### src/rtl/bus_arbiter.sv
`default_nettype none
// bus_arbiter: hands the shared system bus to one of NumReq masters (round-robin or fixed priority)
// and holds it for the whole transaction, with optional lock and a hung-transaction watchdog.
module bus_arbiter #(
  parameter int NumReq        = 2,
  parameter int Mode          = 0,
  parameter int TimeoutCycles = 256
) (
  input  logic                      clk,
  input  logic                      rst_n,
  input  logic [NumReq-1:0]         req_i,
  input  logic [NumReq-1:0]         lock_i,
  input  logic                      bus_busy_i,
  input  logic                      bus_done_i,
  output logic [NumReq-1:0]         grant_o,
  output logic                      grant_valid_o,
  output logic [$clog2(NumReq)-1:0] grant_id_o,
  output logic                      timeout_o
);

  localparam int IdW  = $clog2(NumReq);
  localparam int CntW = (TimeoutCycles > 1) ? $clog2(TimeoutCycles) : 1;
  localparam logic [CntW-1:0] CntMax = CntW'((TimeoutCycles > 0) ? TimeoutCycles - 1 : 0);

  generate
    if (NumReq < 2 || NumReq > 8) begin : g_bad_numreq
      $error("bus_arbiter: NumReq must be in the range 2..8");
    end
    if (Mode != 0 && Mode != 1) begin : g_bad_mode
      $error("bus_arbiter: Mode must be 0 (round-robin) or 1 (fixed priority)");
    end
    if (TimeoutCycles < 0) begin : g_bad_timeout
      $error("bus_arbiter: TimeoutCycles must not be negative");
    end
  endgenerate

  typedef enum logic [1:0] {
    IDLE    = 2'd0,
    GRANTED = 2'd1,
    RECOVER = 2'd2
  } state_e;

  state_e            state_q;
  logic [NumReq-1:0] grant_q;
  logic              grant_valid_q;
  logic [IdW-1:0]    grant_id_q;
  logic [IdW-1:0]    last_q;
  logic              timeout_q;
  logic [CntW-1:0]   cnt_q;

  // Returns {found, index}. Round-robin starts the search just after `last`.
  function automatic logic [IdW:0] pick(input logic [NumReq-1:0] mask,
                                        input logic [IdW-1:0]    last);
    logic           found;
    logic [IdW-1:0] idx;
    logic [IdW-1:0] jj;
    int             j;
    found = 1'b0;
    idx   = '0;
    for (int k = 1; k <= NumReq; k++) begin
      j  = (Mode == 1) ? (k - 1) : ((int'(last) + k) % NumReq);
      jj = j[IdW-1:0];
      if (!found && mask[jj]) begin
        found = 1'b1;
        idx   = jj;
      end
    end
    return {found, idx};
  endfunction

  logic [NumReq-1:0] excl_mask;
  logic [NumReq-1:0] others;
  logic [IdW:0]      pick_req;
  logic [IdW:0]      pick_oth;
  logic              hold;
  logic              expire;
  logic              new_found;
  logic [IdW-1:0]    new_id;
  logic              do_take;

  // grant_id_q is kept after a release or timeout so RECOVER knows whom to skip.
  assign excl_mask = NumReq'(1) << grant_id_q;
  assign others    = req_i & ~excl_mask;
  assign pick_req  = pick(req_i, last_q);
  assign pick_oth  = pick(others, last_q);
  assign hold      = req_i[grant_id_q] | lock_i[grant_id_q] | bus_busy_i;
  assign expire    = (TimeoutCycles > 0) && bus_busy_i && !bus_done_i && (cnt_q == CntMax);

  always_comb begin
    new_found = 1'b0;
    new_id    = '0;
    case (state_q)
      IDLE:    {new_found, new_id} = pick_req;
      GRANTED: {new_found, new_id} = pick_oth;
      RECOVER: {new_found, new_id} = pick_oth[IdW] ? pick_oth : pick_req;
      default: {new_found, new_id} = pick_req;
    endcase
  end

  // A releasing holder hands straight over; RECOVER also grants directly so the
  // bus is idle for exactly one cycle after a timeout.
  assign do_take = new_found && ((state_q != GRANTED) || (!expire && !hold));

  always_ff @(posedge clk or negedge rst_n) begin
    if (!rst_n) begin
      state_q       <= IDLE;
      grant_q       <= '0;
      grant_valid_q <= 1'b0;
      grant_id_q    <= '0;
      last_q        <= IdW'(NumReq - 1);
      timeout_q     <= 1'b0;
      cnt_q         <= '0;
    end else begin
      timeout_q <= 1'b0;
      if (do_take) begin
        state_q       <= GRANTED;
        grant_q       <= NumReq'(1) << new_id;
        grant_valid_q <= 1'b1;
        grant_id_q    <= new_id;
        last_q        <= new_id;
        cnt_q         <= '0;
      end else begin
        case (state_q)
          GRANTED: begin
            if (expire) begin
              timeout_q     <= 1'b1;
              grant_q       <= '0;
              grant_valid_q <= 1'b0;
              state_q       <= RECOVER;
              cnt_q         <= '0;
            end else if (!hold) begin
              grant_q       <= '0;
              grant_valid_q <= 1'b0;
              state_q       <= IDLE;
              cnt_q         <= '0;
            end else if (bus_busy_i && !bus_done_i) begin
              if (cnt_q != CntMax) cnt_q <= cnt_q + 1'b1;
            end else begin
              cnt_q <= '0;
            end
          end
          default: begin
            state_q       <= IDLE;
            grant_q       <= '0;
            grant_valid_q <= 1'b0;
            cnt_q         <= '0;
          end
        endcase
      end
    end
  end

  assign grant_o       = grant_q;
  assign grant_valid_o = grant_valid_q;
  assign grant_id_o    = grant_id_q;
  assign timeout_o     = timeout_q;

endmodule
`default_nettype wire

### config.mk
export PLATFORM = ihp-sg13g2
export DESIGN_NAME = bus_arbiter
export DESIGN_NICKNAME = d
export VERILOG_FILES = /design/src/rtl/bus_arbiter.sv
export SDC_FILE = /design/constraint.sdc
export NUM_CORES = 1
export LEC_CHECK = 0
export BUFFER_PORTS_ARGS = -buffer_cell sg13g2_buf_2
export CORE_AREA = 20 20 83 86
export CTS_CLUSTER_SIZE = 8
export DETAILED_ROUTE_END_ITERATION = 8
export DIE_AREA = 0 0 103 106
export MAX_ROUTING_LAYER = Metal4
export PLACE_DENSITY = 0.55
export SYNTH_ARGS = -nofsm -noshare
export SYNTH_HDL_FRONTEND = slang
export SYNTH_SLANG_ARGS = --single-unit
### constraint.sdc
create_clock -name clk -period 2.1 [get_ports clk]
set_input_delay 0.105 -clock clk [delete_from_list [all_inputs] [get_ports clk]]
set_output_delay 0.105 -clock clk [all_outputs]
set_load 0.02 [all_outputs]
### ihp-sg13g2_excerpts/config.mk
# Excerpt of ihp-sg13g2/config.mk
# A value set with ?= is a default, which the design's own settings replace.
export DONT_USE_CELLS += \
sg13g2_lgcp_1 \
sg13g2_sighold \
sg13g2_slgcp_1 \
sg13g2_dfrbp_2
export MIN_ROUTING_LAYER    ?= Metal2
export MAX_ROUTING_LAYER    ?= Metal5
### ihp-sg13g2_excerpts/tech.lef
# Excerpt of ihp-sg13g2/lef/sg13g2_tech.lef
LAYER Metal1
  TYPE ROUTING ;
  DIRECTION HORIZONTAL ;
  PITCH 0.42 ;
  WIDTH 0.16 ;
END Metal1
LAYER Metal2
  TYPE ROUTING ;
  DIRECTION VERTICAL ;
  PITCH 0.48 ;
  WIDTH 0.20 ;
END Metal2
LAYER Metal3
  TYPE ROUTING ;
  DIRECTION HORIZONTAL ;
  PITCH 0.42 ;
  WIDTH 0.20 ;
END Metal3
LAYER Metal4
  TYPE ROUTING ;
  DIRECTION VERTICAL ;
  PITCH 0.48 ;
  WIDTH 0.20 ;
END Metal4
LAYER Metal5
  TYPE ROUTING ;
  DIRECTION HORIZONTAL ;
  PITCH 0.42 ;
  WIDTH 0.20 ;
END Metal5
# Excerpt of ihp-sg13g2/lef/sg13g2_stdcell.lef
SITE CoreSite
  CLASS CORE ;
  SIZE 0.48 BY 3.78 ;
END CoreSite
### ihp-sg13g2_excerpts/setRC.tcl
# Excerpt of ihp-sg13g2/setRC.tcl
# kohm/um and pF/um, for estimates until the routed wires are extracted.
set_layer_rc -layer Metal2 -resistance 2.53519E-03 -capacitance 1.69121E-04
set_layer_rc -layer Metal3 -resistance 1.54329E-03 -capacitance 1.82832E-04
set_layer_rc -layer Metal4 -resistance 6.31424E-04 -capacitance 1.66454E-04
set_layer_rc -layer Metal5 -resistance 6.84051E-04 -capacitance 8.57431E-05
set_wire_rc -signal -resistance 2.07259E-03 -capacitance 1.73072E-04
set_wire_rc -clock -resistance 2.48603E-03 -capacitance 1.44812E-04
### ihp-sg13g2_excerpts/cells.lib
/* An excerpt, not the whole library; the values are those that the flow read. It holds, for a
   selection of cell families, the type with the most instances after synthesis of run 1. Some cells
   of the worst setup path after layout of run 1 are included. Delay tables are given for some arcs
   of that path, cut to the rows and columns near its slews and loads. Where several tables fit an
   arc's edges, the slowest sets its delay; tables that set no delay on this path are left out. The
   other tables are samples, cut to their first index points. Everything else is left out. */
/* ihp-sg13g2/lib/sg13g2_stdcell_typ_1p20V_25C.lib */
library (sg13g2_stdcell_typ_1p20V_25C) {
  delay_model : table_lookup;
  capacitive_load_unit (1,pf);
  leakage_power_unit : "1pW";
  time_unit : "1ns";
  voltage_unit : "1V";
  nom_temperature : 25;
  nom_voltage : 1.2;
  operating_conditions (sg13g2_stdcell_typ_1p20V_25C) {
    process : 1;
    temperature : 25;
    voltage : 1.2;
  }
  lu_table_template (TIMING_DELAY_7x7ds1) {
    variable_1 : input_net_transition;
    variable_2 : total_output_net_capacitance;
  }
  power_lut_template (passive_POWER_7x1ds1) {
    variable_1 : input_transition_time;
  }
  cell (sg13g2_a21o_1) {
    area : 12.7008;
    pin (X) {
      direction : "output";
      function : "((A1*A2)+B1)";
      timing () {
        related_pin : "A2";
        timing_sense : positive_unate;
        timing_type : combinational;
        when : "!B1";
        cell_fall (TIMING_DELAY_7x7ds1) {
          index_1 ("0.0186, 0.0966");
          index_2 ("0.001, 0.0234");
          values ( \
            "0.100553, 0.165033", \
            "0.131804, 0.196942" \
          );
        }
      }
    }
    pin (A1) {
      direction : "input";
      capacitance : 0.00271758;
      rise_capacitance : 0.00270998;
      fall_capacitance : 0.00272519;
    }
    pin (A2) {
      direction : "input";
      capacitance : 0.00280734;
      rise_capacitance : 0.00285139;
      fall_capacitance : 0.00276328;
    }
    pin (B1) {
      direction : "input";
      capacitance : 0.00263163;
      rise_capacitance : 0.00269596;
      fall_capacitance : 0.00256731;
    }
  }
  cell (sg13g2_a22oi_1) {
    area : 10.8486;
    pin (Y) {
      direction : "output";
      function : "!((A1*A2)+(B1*B2))";
      timing () {
        related_pin : "B1";
        timing_sense : negative_unate;
        timing_type : combinational;
        when : "(A1 * !A2)";
        cell_rise (TIMING_DELAY_7x7ds1) {
          index_1 ("0.0186, 0.0966");
          index_2 ("0.0234, 0.039");
          values ( \
            "0.189285, 0.279486", \
            "0.225227, 0.315707" \
          );
        }
      }
    }
    pin (A1) {
      direction : "input";
      capacitance : 0.00310361;
      rise_capacitance : 0.00308057;
      fall_capacitance : 0.00312665;
    }
    pin (A2) {
      direction : "input";
      capacitance : 0.00309569;
      rise_capacitance : 0.00314706;
      fall_capacitance : 0.00304433;
    }
    pin (B1) {
      direction : "input";
      capacitance : 0.00303787;
      rise_capacitance : 0.00317505;
      fall_capacitance : 0.0029007;
    }
    pin (B2) {
      direction : "input";
      capacitance : 0.00301539;
      rise_capacitance : 0.00307879;
      fall_capacitance : 0.002952;
    }
  }
  cell (sg13g2_dfrbpq_1) {
    area : 48.9888;
    cell_leakage_power : 510.516;
    pin (Q) {
      direction : "output";
      function : "IQ";
      timing () {
        related_pin : "CLK";
        timing_sense : non_unate;
        timing_type : rising_edge;
        cell_fall (TIMING_DELAY_7x7ds1) {
          index_1 ("0.0186, 0.0966");
          index_2 ("0.0234, 0.039, 0.0648");
          values ( \
            "0.209118, 0.243731, 0.300859", \
            "0.246853, 0.281603, 0.338701" \
          );
        }
      }
    }
    pin (CLK) {
      direction : "input";
      capacitance : 0.00276968;
      rise_capacitance : 0.00296935;
      fall_capacitance : 0.00253673;
      internal_power () {
        rise_power (passive_POWER_7x1ds1) {
          index_1 ("0.0186, 0.0966, 0.174");
          values ( \
            "0.0110468, 0.0106605, 0.0106869" \
          );
        }
      }
    }
    pin (D) {
      direction : "input";
      capacitance : 0.00141962;
      rise_capacitance : 0.00140953;
      fall_capacitance : 0.00142972;
    }
    pin (RESET_B) {
      direction : "input";
      capacitance : 0.00508666;
      rise_capacitance : 0.00509659;
      fall_capacitance : 0.00507838;
    }
    ff (IQ,IQN) {
      clear : "RESET_B'";
      clocked_on : "CLK";
      next_state : "D";
    }
  }
  cell (sg13g2_mux2_1) {
    area : 18.144;
    pin (X) {
      direction : "output";
      function : "(!S*A0)+(S*A1)";
      timing () {
        related_pin : "S";
        timing_sense : negative_unate;
        timing_type : combinational;
        when : "(A0 * !A1)";
        cell_fall (TIMING_DELAY_7x7ds1) {
          index_1 ("0.174, 0.3294");
          index_2 ("0.001, 0.0234, 0.039");
          values ( \
            "0.193266, 0.259153, 0.295551", \
            "0.223782, 0.289763, 0.326061" \
          );
        }
      }
    }
    pin (A0) {
      direction : "input";
      capacitance : 0.00278055;
      rise_capacitance : 0.00282301;
      fall_capacitance : 0.00273808;
    }
    pin (A1) {
      direction : "input";
      capacitance : 0.00288461;
      rise_capacitance : 0.0029269;
      fall_capacitance : 0.00284232;
    }
    pin (S) {
      direction : "input";
      capacitance : 0.00505031;
      rise_capacitance : 0.00509659;
      fall_capacitance : 0.00500403;
    }
  }
  cell (sg13g2_nand2_1) {
    area : 7.2576;
    cell_leakage_power : 81.2456;
    pin (Y) {
      direction : "output";
      function : "!(A*B)";
    }
    pin (A) {
      direction : "input";
      capacitance : 0.00288593;
      rise_capacitance : 0.00292764;
      fall_capacitance : 0.00284422;
    }
    pin (B) {
      direction : "input";
      capacitance : 0.00297812;
      rise_capacitance : 0.00309603;
      fall_capacitance : 0.0028602;
    }
  }
  cell (sg13g2_nor2_1) {
    area : 7.2576;
    cell_leakage_power : 82.9235;
    pin (Y) {
      direction : "output";
      function : "!(A+B)";
    }
    pin (A) {
      direction : "input";
      capacitance : 0.00304068;
      rise_capacitance : 0.00301218;
      fall_capacitance : 0.00306918;
    }
    pin (B) {
      direction : "input";
      capacitance : 0.00291906;
      rise_capacitance : 0.00299277;
      fall_capacitance : 0.00284534;
    }
  }
  cell (sg13g2_nor2b_1) {
    area : 9.072;
    pin (Y) {
      direction : "output";
      function : "!(A+!B_N)";
      timing () {
        related_pin : "B_N";
        timing_sense : positive_unate;
        timing_type : combinational;
        cell_fall (TIMING_DELAY_7x7ds1) {
          index_1 ("0.0186, 0.0966");
          index_2 ("0.001, 0.0234");
          values ( \
            "0.0589287, 0.112919", \
            "0.0923238, 0.147495" \
          );
        }
      }
    }
    pin (A) {
      direction : "input";
      capacitance : 0.00292348;
      rise_capacitance : 0.00299738;
      fall_capacitance : 0.00284958;
    }
    pin (B_N) {
      direction : "input";
      capacitance : 0.00226593;
      rise_capacitance : 0.00229613;
      fall_capacitance : 0.00223574;
    }
  }
  cell (sg13g2_xor2_1) {
    area : 14.5152;
    cell_leakage_power : 184.817;
    pin (X) {
      direction : "output";
      function : "(A^B)";
    }
    pin (A) {
      direction : "input";
      capacitance : 0.00574527;
      rise_capacitance : 0.00581365;
      fall_capacitance : 0.00567688;
    }
    pin (B) {
      direction : "input";
      capacitance : 0.00513561;
      rise_capacitance : 0.00521677;
      fall_capacitance : 0.00505445;
    }
  }
}
Yosys cells after proc, flatten, opt, wreduce, memory -nomap -nowiden
Index checks and enable logic that the tools add are counted.
{"block": "word_totals", "regBits": 16, "elab_cells": 81}
{"block": "classes", "add_sub_neg": 3, "order_cmp": 3, "eq_ne": 7, "shift": 2, "mux": 43, "bitwise": 4, "reduce_logical": 12}
{"cell": "$mux 8", "count": 6}
{"cell": "$mux 1", "count": 27}
{"cell": "$mux 2", "count": 8}
{"cell": "$add 8x1->8 const B", "count": 1}
{"cell": "$eq 8x8->1 const B", "count": 1}
{"cell": "$ne 8x8->1 const B", "count": 1}
{"cell": "$logic_and 1x1->1", "count": 6}
{"cell": "$lt 1x2->1 const B", "count": 3}
{"cell": "$ne 6x6->1 const B", "count": 1}
{"cell": "$logic_not 1->1", "count": 5}
{"cell": "$ne 4x4->1 const B", "count": 1}
{"cell": "$pmux 1 s2", "count": 2}
{"cell": "$shl 1x1->2 const A", "count": 2}
{"cell": "$add 1x1->1 const B", "count": 2}
{"cell": "$and 2x2->2", "count": 1}
{"cell": "$eq 2x1->1 const B", "count": 1}
{"cell": "$eq 2x2->1 const B", "count": 1}
{"cell": "$ne 2x1->1 const B", "count": 1}
{"cell": "$not 2->2", "count": 1}
{"cell": "$or 1x1->1", "count": 2}
{"cell": "$logic_or 1x1->1", "count": 1}

Logic depth before layout (Yosys ltp)
Gate-level depths: netlist of run 1.
{"block": "depth", "word_depth": 13, "depth_mapped": 4}

Least setup slack after synthesis of run 1
Ideal clock, no wire load.
{"block": "synth_timing", "kind": "register -> register", "from": "register grant_id_q, in the netlist grant_id_o", "to": "register grant_id_q, in the netlist grant_id_o", "setup_ns": 0.122, "t_arrival_ns": 0.818, "t_required_ns": 1.978, "setup_slack_ns": 1.159, "stages_incl_launch_ff": 5, "n_path_buf": 0, "period_less_slack_ns": 0.941, "cell_sequence": "dfrbpq_1 > nor2b_1 > a21o_1 > a22oi_1 > mux2_1"}
{"block": "synth_between", "elab_chain_cells": 12, "elab_cells_between_ends": 26, "classes_between": "shift: 1; mux: 15; bitwise: 4; reduce/logical: 6"}
{"item": "from (decl)", "line": "46", "source": "logic [IdW-1:0] grant_id_q;"}
{"item": "from (signal assigned)", "line": "119", "source": "grant_id_q <= new_id;"}
{"item": "$shl 1x1->2", "line": "82", "source": "assign excl_mask = NumReq'(1) << grant_id_q;"}
{"item": "$not 2->2", "line": "83", "source": "assign others = req_i & ~excl_mask;"}
{"item": "$and 2x2->2", "line": "83"}
{"item": "$mux 1 (implied by the code) (2 in a row)", "line": "63", "source": "if (!found && mask[jj]) begin"}
{"item": "$mux 1", "line": "63"}
{"item": "$logic_not 1->1", "line": "63"}
{"item": "$logic_and 1x1->1", "line": "63"}
{"item": "$mux 1", "line": "63"}
{"item": "$mux 2", "line": "95", "source": "RECOVER: {new_found, new_id} = pick_oth[IdW] ? pick_oth : pick_req;"}
{"item": "$pmux 1 s2", "line": "92", "source": "case (state_q)"}
{"item": "$logic_and 1x1->1", "line": "102", "source": "assign do_take = new_found && ((state_q != GRANTED) || (!expire && !hold));"}
Several ways; a longest one is shown, not always the timed one. The select of a mux whose other input is x is not followed.
A chain may end at the register's enable or synchronous reset.

Worst setup path after layout of run 1
{"block": "layout_timing", "from": "register grant_id_q, in the netlist grant_id_o", "to": "register last_q"}
{"block": "layout_between", "elab_chain_cells": 12, "elab_cells_between_ends": 26, "classes_between": "shift: 1; mux: 15; bitwise: 4; reduce/logical: 6"}
{"item": "$shl 1x1->2", "line": "82"}
{"item": "$not 2->2", "line": "83"}
{"item": "$and 2x2->2", "line": "83"}
{"item": "$mux 1 (implied by the code) (2 in a row)", "line": "63"}
{"item": "$mux 1", "line": "63"}
{"item": "$logic_not 1->1", "line": "63"}
{"item": "$logic_and 1x1->1", "line": "63"}
{"item": "$mux 1", "line": "63"}
{"item": "$mux 2", "line": "95"}
{"item": "$pmux 1 s2", "line": "92"}
{"item": "$logic_and 1x1->1", "line": "102"}
{"item": "to (signal assigned)", "line": "110", "source": "last_q <= IdW'(NumReq - 1);"}
{"item": "to (signal assigned)", "line": "120", "source": "last_q <= new_id;"}
{"item": "to (decl)", "line": "47", "source": "logic [IdW-1:0] last_q;"}
Several ways; a longest one is shown, not always the timed one. The select of a mux whose other input is x is not followed.

Use of the excerpt's cells after synthesis of run 1
{"cell": "dfrbpq_1", "count": 15, "area_um2": 734.8}
{"cell": "nor2_1", "count": 11, "area_um2": 79.8}
{"cell": "nand2_1", "count": 8, "area_um2": 58.1}
{"cell": "xor2_1", "count": 4, "area_um2": 58.1}
{"cell": "nor2b_1", "count": 3, "area_um2": 27.2}
{"cell": "mux2_1", "count": 2, "area_um2": 36.3}
{"cell": "a21o_1", "count": 2, "area_um2": 25.4}
{"cell": "a22oi_1", "count": 1, "area_um2": 10.8}
{"cell": "other types (12)", "count": 23, "area_um2": 248.6}
{"cell": "total", "count": 69, "area_um2": 1279.1}

Slew, load and delay along the final worst setup path of run 1
With extracted wires. A load is pins plus wire; the timer also models wire resistance, so a delay can differ from the table's value at that load.
{"block": "layout_path_start", "kind": "register -> register", "launch_clock_arrival_ns": 0.1811}
{"cell": "dfrbpq_1", "pins": "CLK->Q", "edge_in_out": "rise->fall", "wire_delay_in_ns": 0.0000, "input_slew_ns": 0.0452, "load_pF": 0.0245, "cell_delay_ns": 0.2244}
{"cell": "nor2b_1", "pins": "B_N->Y", "edge_in_out": "fall->fall", "wire_delay_in_ns": 0.0002, "input_slew_ns": 0.0810, "load_pF": 0.0087, "cell_delay_ns": 0.1046}
{"cell": "a21o_1", "pins": "A2->X", "edge_in_out": "fall->fall", "wire_delay_in_ns": 0.0001, "input_slew_ns": 0.0405, "load_pF": 0.0058, "cell_delay_ns": 0.1231}
{"cell": "a22oi_1", "pins": "B1->Y", "edge_in_out": "fall->rise", "wire_delay_in_ns": 0.0001, "input_slew_ns": 0.0348, "load_pF": 0.0278, "cell_delay_ns": 0.2223}
{"cell": "mux2_1", "pins": "S->X", "edge_in_out": "rise->fall", "wire_delay_in_ns": 0.0006, "input_slew_ns": 0.2606, "load_pF": 0.0036, "cell_delay_ns": 0.2180}
{"block": "layout_capture", "t_arrival_ns": 1.0743, "t_required_ns": 2.1648, "setup_slack_ns": 1.0905}

==> results of run 1 <==
## cell families after synthesis
kind of cell	after synthesis	share of synthesized area, %
compound gates	6	5.39
xor+xnor	7	7.94
buf+inv	2	0.851
flops	15	57.4
mux	2	2.84
simple gates	37	25.5
## worst max-delay path, stage by stage, from the launching register on
cell and delay [ns]:
dfrbpq_1 0.22, nor2b_1 0.10, a21o_1 0.12, a22oi_1 0.22
mux2_1 0.22
## where the power goes
| group | switching (uW) | total (uW) | internal [uW] |
|---|---|---|---|
| combinational | 88.1 | 163 | 75.2 |
| sequential | 23.9 | 477 | 453 |
| clock | 62.8 | 111 | 48.4 |
## layout make-up
type	count	share of cell area [%]
repair buffers	15	8.94
multi-input cells	52	36.5
flip-flops and latches	15	50.3
clock inverters	1	0.373
clock buffers	5	3.11
inverters	2	0.745
## cell usage in the layout, fill, tap and decap left out
cell / count
xor2_1: 4
o21ai_1: 2
buf_1: 3
and4_1: 2
or2_1: 1
nand3_1: 4
nor2b_1: 3
nor2_1: 11
nand4_1: 3
nor3_1: 2
nand2_1: 8
a22oi_1: 1
nand2b_2: 1
buf_2: 17
dfrbpq_1: 15
xnor2_1: 3
a21o_1: 2
mux2_1: 2
a221oi_1: 1
nand2b_1: 1
and3_1: 1
inv_1: 3
## stage by stage
step	total power, uW	hold WS, ns
floorplan	586	0.202
detailed placement	649	0.284
finish	751	0.127
CTS	758	0.125
global placement	648	0.288
global route	789	0.109
## Yosys cell counts
cell | number | area, um^2
and4_1 | 2 | 29.0
nand2b_2 | 1 | 14.5
nand3_1 | 4 | 36.3
o21ai_1 | 2 | 18.1
nor2_1 | 11 | 79.8
nor3_1 | 2 | 18.1
a22oi_1 | 1 | 10.8
dfrbpq_1 | 15 | 735
xnor2_1 | 3 | 43.5
nand4_1 | 3 | 32.7
nand2_1 | 8 | 58.1
inv_1 | 2 | 10.9
or2_1 | 1 | 9.07
and3_1 | 1 | 12.7
nor2b_1 | 3 | 27.2
a221oi_1 | 1 | 14.5
a21o_1 | 2 | 25.4
xor2_1 | 4 | 58.1
nand2b_1 | 1 | 9.07
mux2_1 | 2 | 36.3
## sequential cells by signal (all words and copies together) (netlist names)
| signal | count |
|---|---|
| state_q | 2 |
| grant_o | 2 |
| last_q | 1 |
| timeout_o | 1 |
| cnt_q | 8 |
| grant_id_o | 1 |
## path summary, 6_finish.rpt
check	start	to	slack [ns]
max reg2reg	grant_id_o$_DFFE_PN0P_	last_q$_DFFE_PN1P_	1.09
min reg2reg	grant_o[1]$_DFFE_PN0P_	grant_o[1]$_DFFE_PN0P_	0.29
max in group asynchronous	rst_n	timeout_o$_DFF_PN0_	1.74
min	rst_n	grant_o[1]$_DFFE_PN0P_	0.13
max	grant_id_o$_DFFE_PN0P_	last_q$_DFFE_PN1P_	1.09
min in group clk	bus_done_i	timeout_o$_DFF_PN0_	0.15
## routing by layer
layer   up-vias  track usage [%]
Metal5        -                -
Metal3        2             4.61
Metal4        0                0
Metal2      243             7.49
Metal1      293                -
==> results.toml, run 1 <==
[outcome]
result_of_the_run = "completed"

[detailed_routing]
remaining_drc_errors = 0
metal4WireLength_um = 2
wire_per_inst_um = 22.7
drt_wl_total_mm = 2.04
firstDrtPassIters = 4
first_iter_violations = 22
drt.antenna.violating_nets = 0
num_vias = 538
max_used_layer = "Metal4"
total_routed_wire_length_on_the_metal2_layer_mm = 1.14
routed_via_density = 5.98
routed-wl-metal3_um = 903

[pwr]
power_per_cell_area_nw_per_um2 = 514
ir_worst_vdd_v = 0.00178
power_leakage_uw = 0.148

[global_route]
number_of_global_route_vias_before_repair = 557
antenna_found_initial = 0
grt_use_total_pct = 4.10
gr-total-overflow = 0
wire_length_of_the_first_global_routing_pass_mm = 3.35
grt_max_degree = 9

[layout]
multi_input_area_um2 = 533
antenna_cells_inserted = 0
post_layout_nonfiller_instances = 90
final_nets = 99
fill_cells = 243
drive_gt1_share_pct = 20.0
final_util_pct = 38.7
postLayoutCellArea_um2 = 1460
syn_to_final_growth_pct = 14.2
final-seq-area_um2 = 735

[clocking]
worstSkewPairLatency_ns = 0.18
clk_path_buf_depth = 2
cts_made_buffers = 5
path_clk_slew_ns = 0.05
cts_resized = 0
clock_root_buffer = "buf_2"
clock-sinks = 15
postCtsSetupBuffers = 0
tritoncts = "built"
cts.hold.buffers_added = 0
ctsHtreeMaxLevel = 2

[logic_synthesis]
synth_nets = 77
ys_types = 20
netlist_instances = 69
synth_warnings = 1
synth_sequential_area_ratio_pct = 57.4
syn_area_per_cell_um2 = 18.5
ys_seq_elements = 15
total_standard_cell_area_after_synthesis_um2 = 1280

[critical_path]
cp_data_arrival_time_ns = 1.07
timing.setup.critical_path_class = "flop to flop"
r2r.worst_path.cells = 4
cp-end-kind = "flop"
startpoint_class_of_the_critical_path = "flop"
cp_data_required_time_ns = 2.16
crit_path_max_fanout = 6

[sta]
max-slew-margin-rel_pct = 89.6
layout_setup_ws_ns = 1.09
setup_repair_after_global_routing_missed_its_margin = "no"
final.min_clock_period_ns = 1.01
final_max_slew_viol_count = 0
clock-skew-final_ns = 0.00557
setup_total_negative_slack_ns = 0
fanout_violations = 0
max_slew.worst_pin.slew_ns = 0.261
hold_viol = 0
finalSetupViolCount = 0
layout_worst_path_cycle_share_pct = 48.1
fmaxAchievable_ghz = 0.991

[placement]
detailed_place.area_um2 = 1410
dp_worst_setup_slack_ns = 1.10
placed_cells = 84
io_buffers = 12
place.gp.congestion = 0.597
place.detailed.hpwl_mm = 1.64

[floorplan]
boundaryPins = 13
taps = 0
die_w_um = 103
die-height_um = 106
coreArea_um2 = 3770
floorplan.initialDensity_pct = 33.9
num_rows = 16
die_area_um2 = 10900

[flow_run]
maxCapViolCount = 0

[worst_hold_path]
hold_class = "input pin to asynchronous set/reset pin"
Note: power is estimated with default switching activity, not from simulation.
==> run 2: changes to the inputs <==
- PLACE_DENSITY: 0.55 -> 0.57
- clock period: 2.1 -> 0.9 ns (I/O delays scaled with it)
==> run 2 against run 1 <==
  * The flow now finishes with violations (negative setup slack)
  * Via count increased by 3.7%
  * Cell count is 12% higher
  * Core utilization increased by 3.2 points
  * Critical endpoint unchanged
==> results.toml, run 2 (synthesized netlist as in run 1, its figures left out) <==
[outcome]
result_of_the_run = "finished with violations"
failed_checks = "negative setup slack"

[layout]
mostFrequentLayoutCells = "21 x buf_2, 12 x dfrbpq_1, 10 x nor2_1"
postLayoutCellArea_um2 = 1580
syn_to_final_growth_pct = 23.7
regMostFlops = "cnt_q"
post_layout_nonfiller_instances = 101
final_nets = 108
antenna_cells_inserted = 0
drive_gt1_share_pct = 29.7
largest_reg_flops = 8
final_common_cell = "buf_2"

[sta]
finalSetupViolCount = 3
fanout_violations = 0
final_max_slew_viol_count = 0
max_slew.worst_pin.slew_ns = 0.251
setup_repair_after_global_routing_missed_its_margin = "yes"
hold-worst-slack_ns = 0.0935
layout_worst_path_cycle_share_pct = 101
layout_setup_ws_ns = -0.0127
final.min_clock_period_ns = 0.913
max-slew-margin-rel_pct = 90.0
hold_viol = 0
fmaxAchievable_ghz = 1.10
clock-skew-final_ns = 0.00693
setup_total_negative_slack_ns = -0.0272

[placement]
detailed_place.area_um2 = 1460
io_buffers = 12
placed_cells = 90
place.detailed.hpwl_mm = 1.60
place.gp.congestion = 0.630

[floorplan]
floorplan.initialDensity_pct = 33.9
coreArea_um2 = 3770
num_rows = 16
die_area_um2 = 10900
die-height_um = 106
boundaryPins = 13
taps = 0
die_w_um = 103

[pwr]
ir_worst_vdd_v = 0.00515
total_power_draw_uw = 1850
power_leakage_uw = 0.142
power_per_cell_area_nw_per_um2 = 1170

[global_route]
grt_max_degree = 9
number_of_global_route_vias_before_repair = 612
grt_use_total_pct = 4.41
gr-total-overflow = 0
wire_length_of_the_first_global_routing_pass_mm = 3.64
antenna_found_initial = 0

[detailed_routing]
remaining_drc_errors = 0
drt_wl_total_mm = 2.13
routed-wl-metal3_mm = 1.02
num_vias = 558
routed_via_density = 5.52
firstDrtPassIters = 4
total_routed_wire_length_on_the_metal2_layer_mm = 1.11
metal4WireLength_um = 3
first_iter_violations = 18
wire_per_inst_um = 21.1
max_used_layer = "Metal4"
drt.antenna.violating_nets = 0

[critical_path]
worst_path_max_delay_cell = "mux2_1"
cp_data_required_time_ns = 0.97
startpoint_class_of_the_critical_path = "flop"
crit_path_max_fanout = 4
timing.critical_path.slowest_cell_delay_ns = 0.21
cp_data_arrival_time_ns = 0.98
cp-end-kind = "flop"
path_cells = "nand2b_2 -> a21o_1 -> a22oi_1 -> mux2_1"
timing.setup.critical_path_class = "flop to flop"

[clocking]
path_clk_slew_ns = 0.05
clock_root_buffer = "buf_2"
clock-sinks = 15
tritoncts = "built"
ctsHtreeMaxLevel = 2
cts_made_buffers = 5
cts.hold.buffers_added = 0
clk_path_buf_depth = 2
worstSkewPairLatency_ns = 0.19

[worst_hold_path]
hold_class = "input pin to flop"

[flow_run]
maxCapViolCount = 0
## run 2: cell count changes in the layout (fill, tap and decap cells not counted), sizes merged
cell,change
buf,+11
## run 2: through the flow
stage | utilization, % | worst slack, ns
floorplan | - | 0.00616
global placement | 38.7 | -0.00250
detailed placement | 38.7 | -0.0106
CTS | 40.9 | -0.00352
global route | 41.9 | -0.0836
finish | 41.9 | -0.0127
## run 2: report_power, final
part / switching (uW) / internal, uW
logic: 229 / 213
registers: 47.6 / 1060
clock network: 161 / 138
## run 2: timing repair
action | in CTS | in global routing
resized for setup | 1 | 7
endpoints found under the setup margin | 4 | 6
pin swaps | 2 | 7
setup buffers | 2 | 1
## run 2: final cells by class
class,instances,area (um^2)
clock buffer,7,59.9
inverter,2,10.9
sequential,15,740
fill,242,2190
timing repair buffer,24,220
multi-input combinational,52,546
clock inverter,1,5.44
## run 2: worst max-delay path, delay by kind of cell, from the launching register on
kind,cells,cell delay [ns]
AOI/OAI and AO/OA,2,0.29
muxes,1,0.21
DFF,1,0.18
and+or+nand+nor,1,0.12
## run 2: final timing paths
path,depth (start not counted),from,slack (ns),to
max in group asynchronous,2,rst_n,0.58,state_q[1]$_DFFE_PN0P_
min reg2reg,2,grant_o[0]$_DFFE_PN0P_,0.30,grant_o[0]$_DFFE_PN0P_
min in group asynchronous,1,rst_n,0.11,cnt_q[5]$_DFF_PN0_
max,4,state_q[1]$_DFFE_PN0P_,-0.01,last_q$_DFFE_PN1P_
max reg2reg,4,state_q[1]$_DFFE_PN0P_,-0.01,last_q$_DFFE_PN1P_
min,4,bus_done_i,0.09,state_q[1]$_DFFE_PN0P_
## run 2: per-layer routing
layer,vias to the layer above,global-route usage (%)
Metal5,-,-
Metal4,0,0
Metal3,2,5.60
Metal1,309,-
Metal2,247,7.17
==> run 3: changes to the inputs <==
--- a/config.mk
+++ b/config.mk
@@ -16,2 +16,3 @@
 export SYNTH_HDL_FRONTEND = slang
 export SYNTH_SLANG_ARGS = --single-unit
+export TNS_END_PERCENT = 20
==> constraint.sdc (replaced) <==
create_clock -name clk -period 0.9 [get_ports clk]
set_input_delay 0.045 -clock clk [delete_from_list [all_inputs] [get_ports clk]]
set_output_delay 0.045 -clock clk [all_outputs]
set_load 0.005 [all_outputs]
==> run 3 against run 2 <==
  * The run still ends with negative setup slack unresolved
  * Fmax rose by 1.2%
  * Global-route usage barely moved
  * Worst hold slack lost 0.016 ns
  * Power shrank 4.5%
  * Clock power fell by 14%
  * Cell count unchanged
  * Via count increased by 1.3%
  * Register-to-register slack hardly changed
  * Combinational power decreased by 6.8%
  * Sequential share of layout area rose by 0.37 points
  * Critical path depth did not move
==> results.toml, run 3 (synthesized netlist as in run 1, its figures left out) <==
[outcome]
result_of_the_run = "finished with violations"
failed_checks = "negative setup slack"

[global_route]
antenna_found_initial = 0
gr-total-overflow = 0
wire_length_of_the_first_global_routing_pass_mm = 3.58
number_of_global_route_vias_before_repair = 626
grt_max_degree = 9
grt_use_total_pct = 4.45

[detailed_routing]
wire_per_inst_um = 21.0
metal4WireLength_um = 26
max_used_layer = "Metal4"
drt.antenna.violating_nets = 0
routed-wl-metal3_mm = 1.03
remaining_drc_errors = 0
routed_via_density = 5.59
firstDrtPassIters = 4
total_routed_wire_length_on_the_metal2_layer_mm = 1.07
drt_wl_total_mm = 2.12
first_iter_violations = 16
num_vias = 565

[sta]
layout_worst_path_cycle_share_pct = 100
finalSetupViolCount = 1
max_slew.worst_pin.slew_ns = 0.225
setup_repair_after_global_routing_missed_its_margin = "yes"
final.min_clock_period_ns = 0.902
fmaxAchievable_ghz = 1.11
layout_setup_ws_ns = -0.00197
max-slew-margin-rel_pct = 91.0
fanout_violations = 0
final_max_slew_viol_count = 0
hold_viol = 0
clock-skew-final_ns = 0.00488

[clocking]
clock-sinks = 15
worstSkewPairLatency_ns = 0.19
clk_path_buf_depth = 2
tritoncts = "built"
ctsHtreeMaxLevel = 2
cts_made_buffers = 5
path_clk_slew_ns = 0.05
clock_root_buffer = "buf_2"

[floorplan]
num_rows = 16
die-height_um = 106
coreArea_um2 = 3770
die_w_um = 103
taps = 0
boundaryPins = 13
floorplan.initialDensity_pct = 33.9
die_area_um2 = 10900

[worst_hold_path]
hold_class = "input pin to asynchronous set/reset pin"

[layout]
fill_cells = 244
final_common_cell = "buf_2"
post_layout_nonfiller_instances = 101
syn_to_final_growth_pct = 22.1
final_util_pct = 41.4
drive_gt1_share_pct = 24.8
antenna_cells_inserted = 0
mostFrequentLayoutCells = "20 x buf_2, 14 x dfrbpq_1, 11 x nor2_1"
regMostFlops = "cnt_q"
final_nets = 110
largest_reg_flops = 8

[placement]
io_buffers = 12
place.gp.congestion = 0.630
place.detailed.hpwl_mm = 1.70
placed_cells = 91

[pwr]
power_leakage_uw = 0.143
power_per_cell_area_nw_per_um2 = 1130
ir_worst_vdd_v = 0.00481
total_power_draw_uw = 1770

[critical_path]
cp_data_arrival_time_ns = 0.97
timing.setup.critical_path_class = "flop to flop"
startpoint_class_of_the_critical_path = "flop"
crit_path_max_fanout = 4
cp_data_required_time_ns = 0.97
cp-end-kind = "flop"

[flow_run]
maxCapViolCount = 0
-- run 3: metal layers --
metal,GRT usage (%),vias up
Metal1,-,312
Metal3,5.13,9
Metal2,7.95,244
Metal4,0,0
Metal5,-,-
-- run 3: worst paths after layout --
check	start	end	slack, ns	cells after the start
hold reg to reg	grant_o[1]$_DFFE_PN0P_	grant_o[1]$_DFFE_PN0P_	0.29	2
min in group clk	req_i[1]	grant_o[1]$_DFFE_PN0P_	0.08	3
setup reg to reg	state_q[1]$_DFFE_PN0P_	last_q$_DFFE_PN1P_	-0.002	4
hold / removal	rst_n	grant_o[0]$_DFFE_PN0P_	0.08	1
setup / recovery	state_q[1]$_DFFE_PN0P_	last_q$_DFFE_PN1P_	-0.002	4
max in group asynchronous	rst_n	cnt_q[6]$_DFF_PN0_	0.59	2
-- run 3: layout make-up --
class / instances / area, um^2 / area share, %
clock buffer: 5 / 45.4 / 2.90
clock inverter: 1 / 5.44 / 0.348
inverter: 2 / 10.9 / 0.697
multi-input combinational: 52 / 541 / 34.6
sequential: 15 / 737 / 47.2
timing repair buffer: 26 / 223 / 14.3
-- run 3: stage by stage --
step	setup TNS [ns]	instance area [um^2]	hold slack, ns	worst slack [ns]
6_report	-0.00197	1560	0.0775	-0.00197
5_1_grt	-0.199	1560	0.0662	-0.0517
4_1_cts	-0.00527	1540	0.0775	-0.00527
3_5_place_dp	-0.0427	1470	0.272	-0.0153
3_3_place_gp	0	1470	0.269	0.0164
2_1_floorplan	0	1280	0.142	0.0109
-- run 3: repair_timing --
action                                  4_1_cts  5_1_grt
hold buffers                                  0        0
pin swaps                                     2        3
endpoints found under the setup margin        4        7
gates resized for setup                       2        3
setup buffers                                 2        2
-- run 3: power breakdown --
group / switching (uW) / total (uW) / internal, uW
Sequential: 40.8 / 1100 / 1060
Combinational: 193 / 412 / 219
Clock: 143 / 256 / 113
Total: 377 / 1770 / 1390
-- run 3: critical path: stages (launching register included) --
cell and delay, ns:
dfrbpq_1 0.18, nand2b_2 0.11, a21o_1 0.11, a22oi_1 0.17
mux2_1 0.21
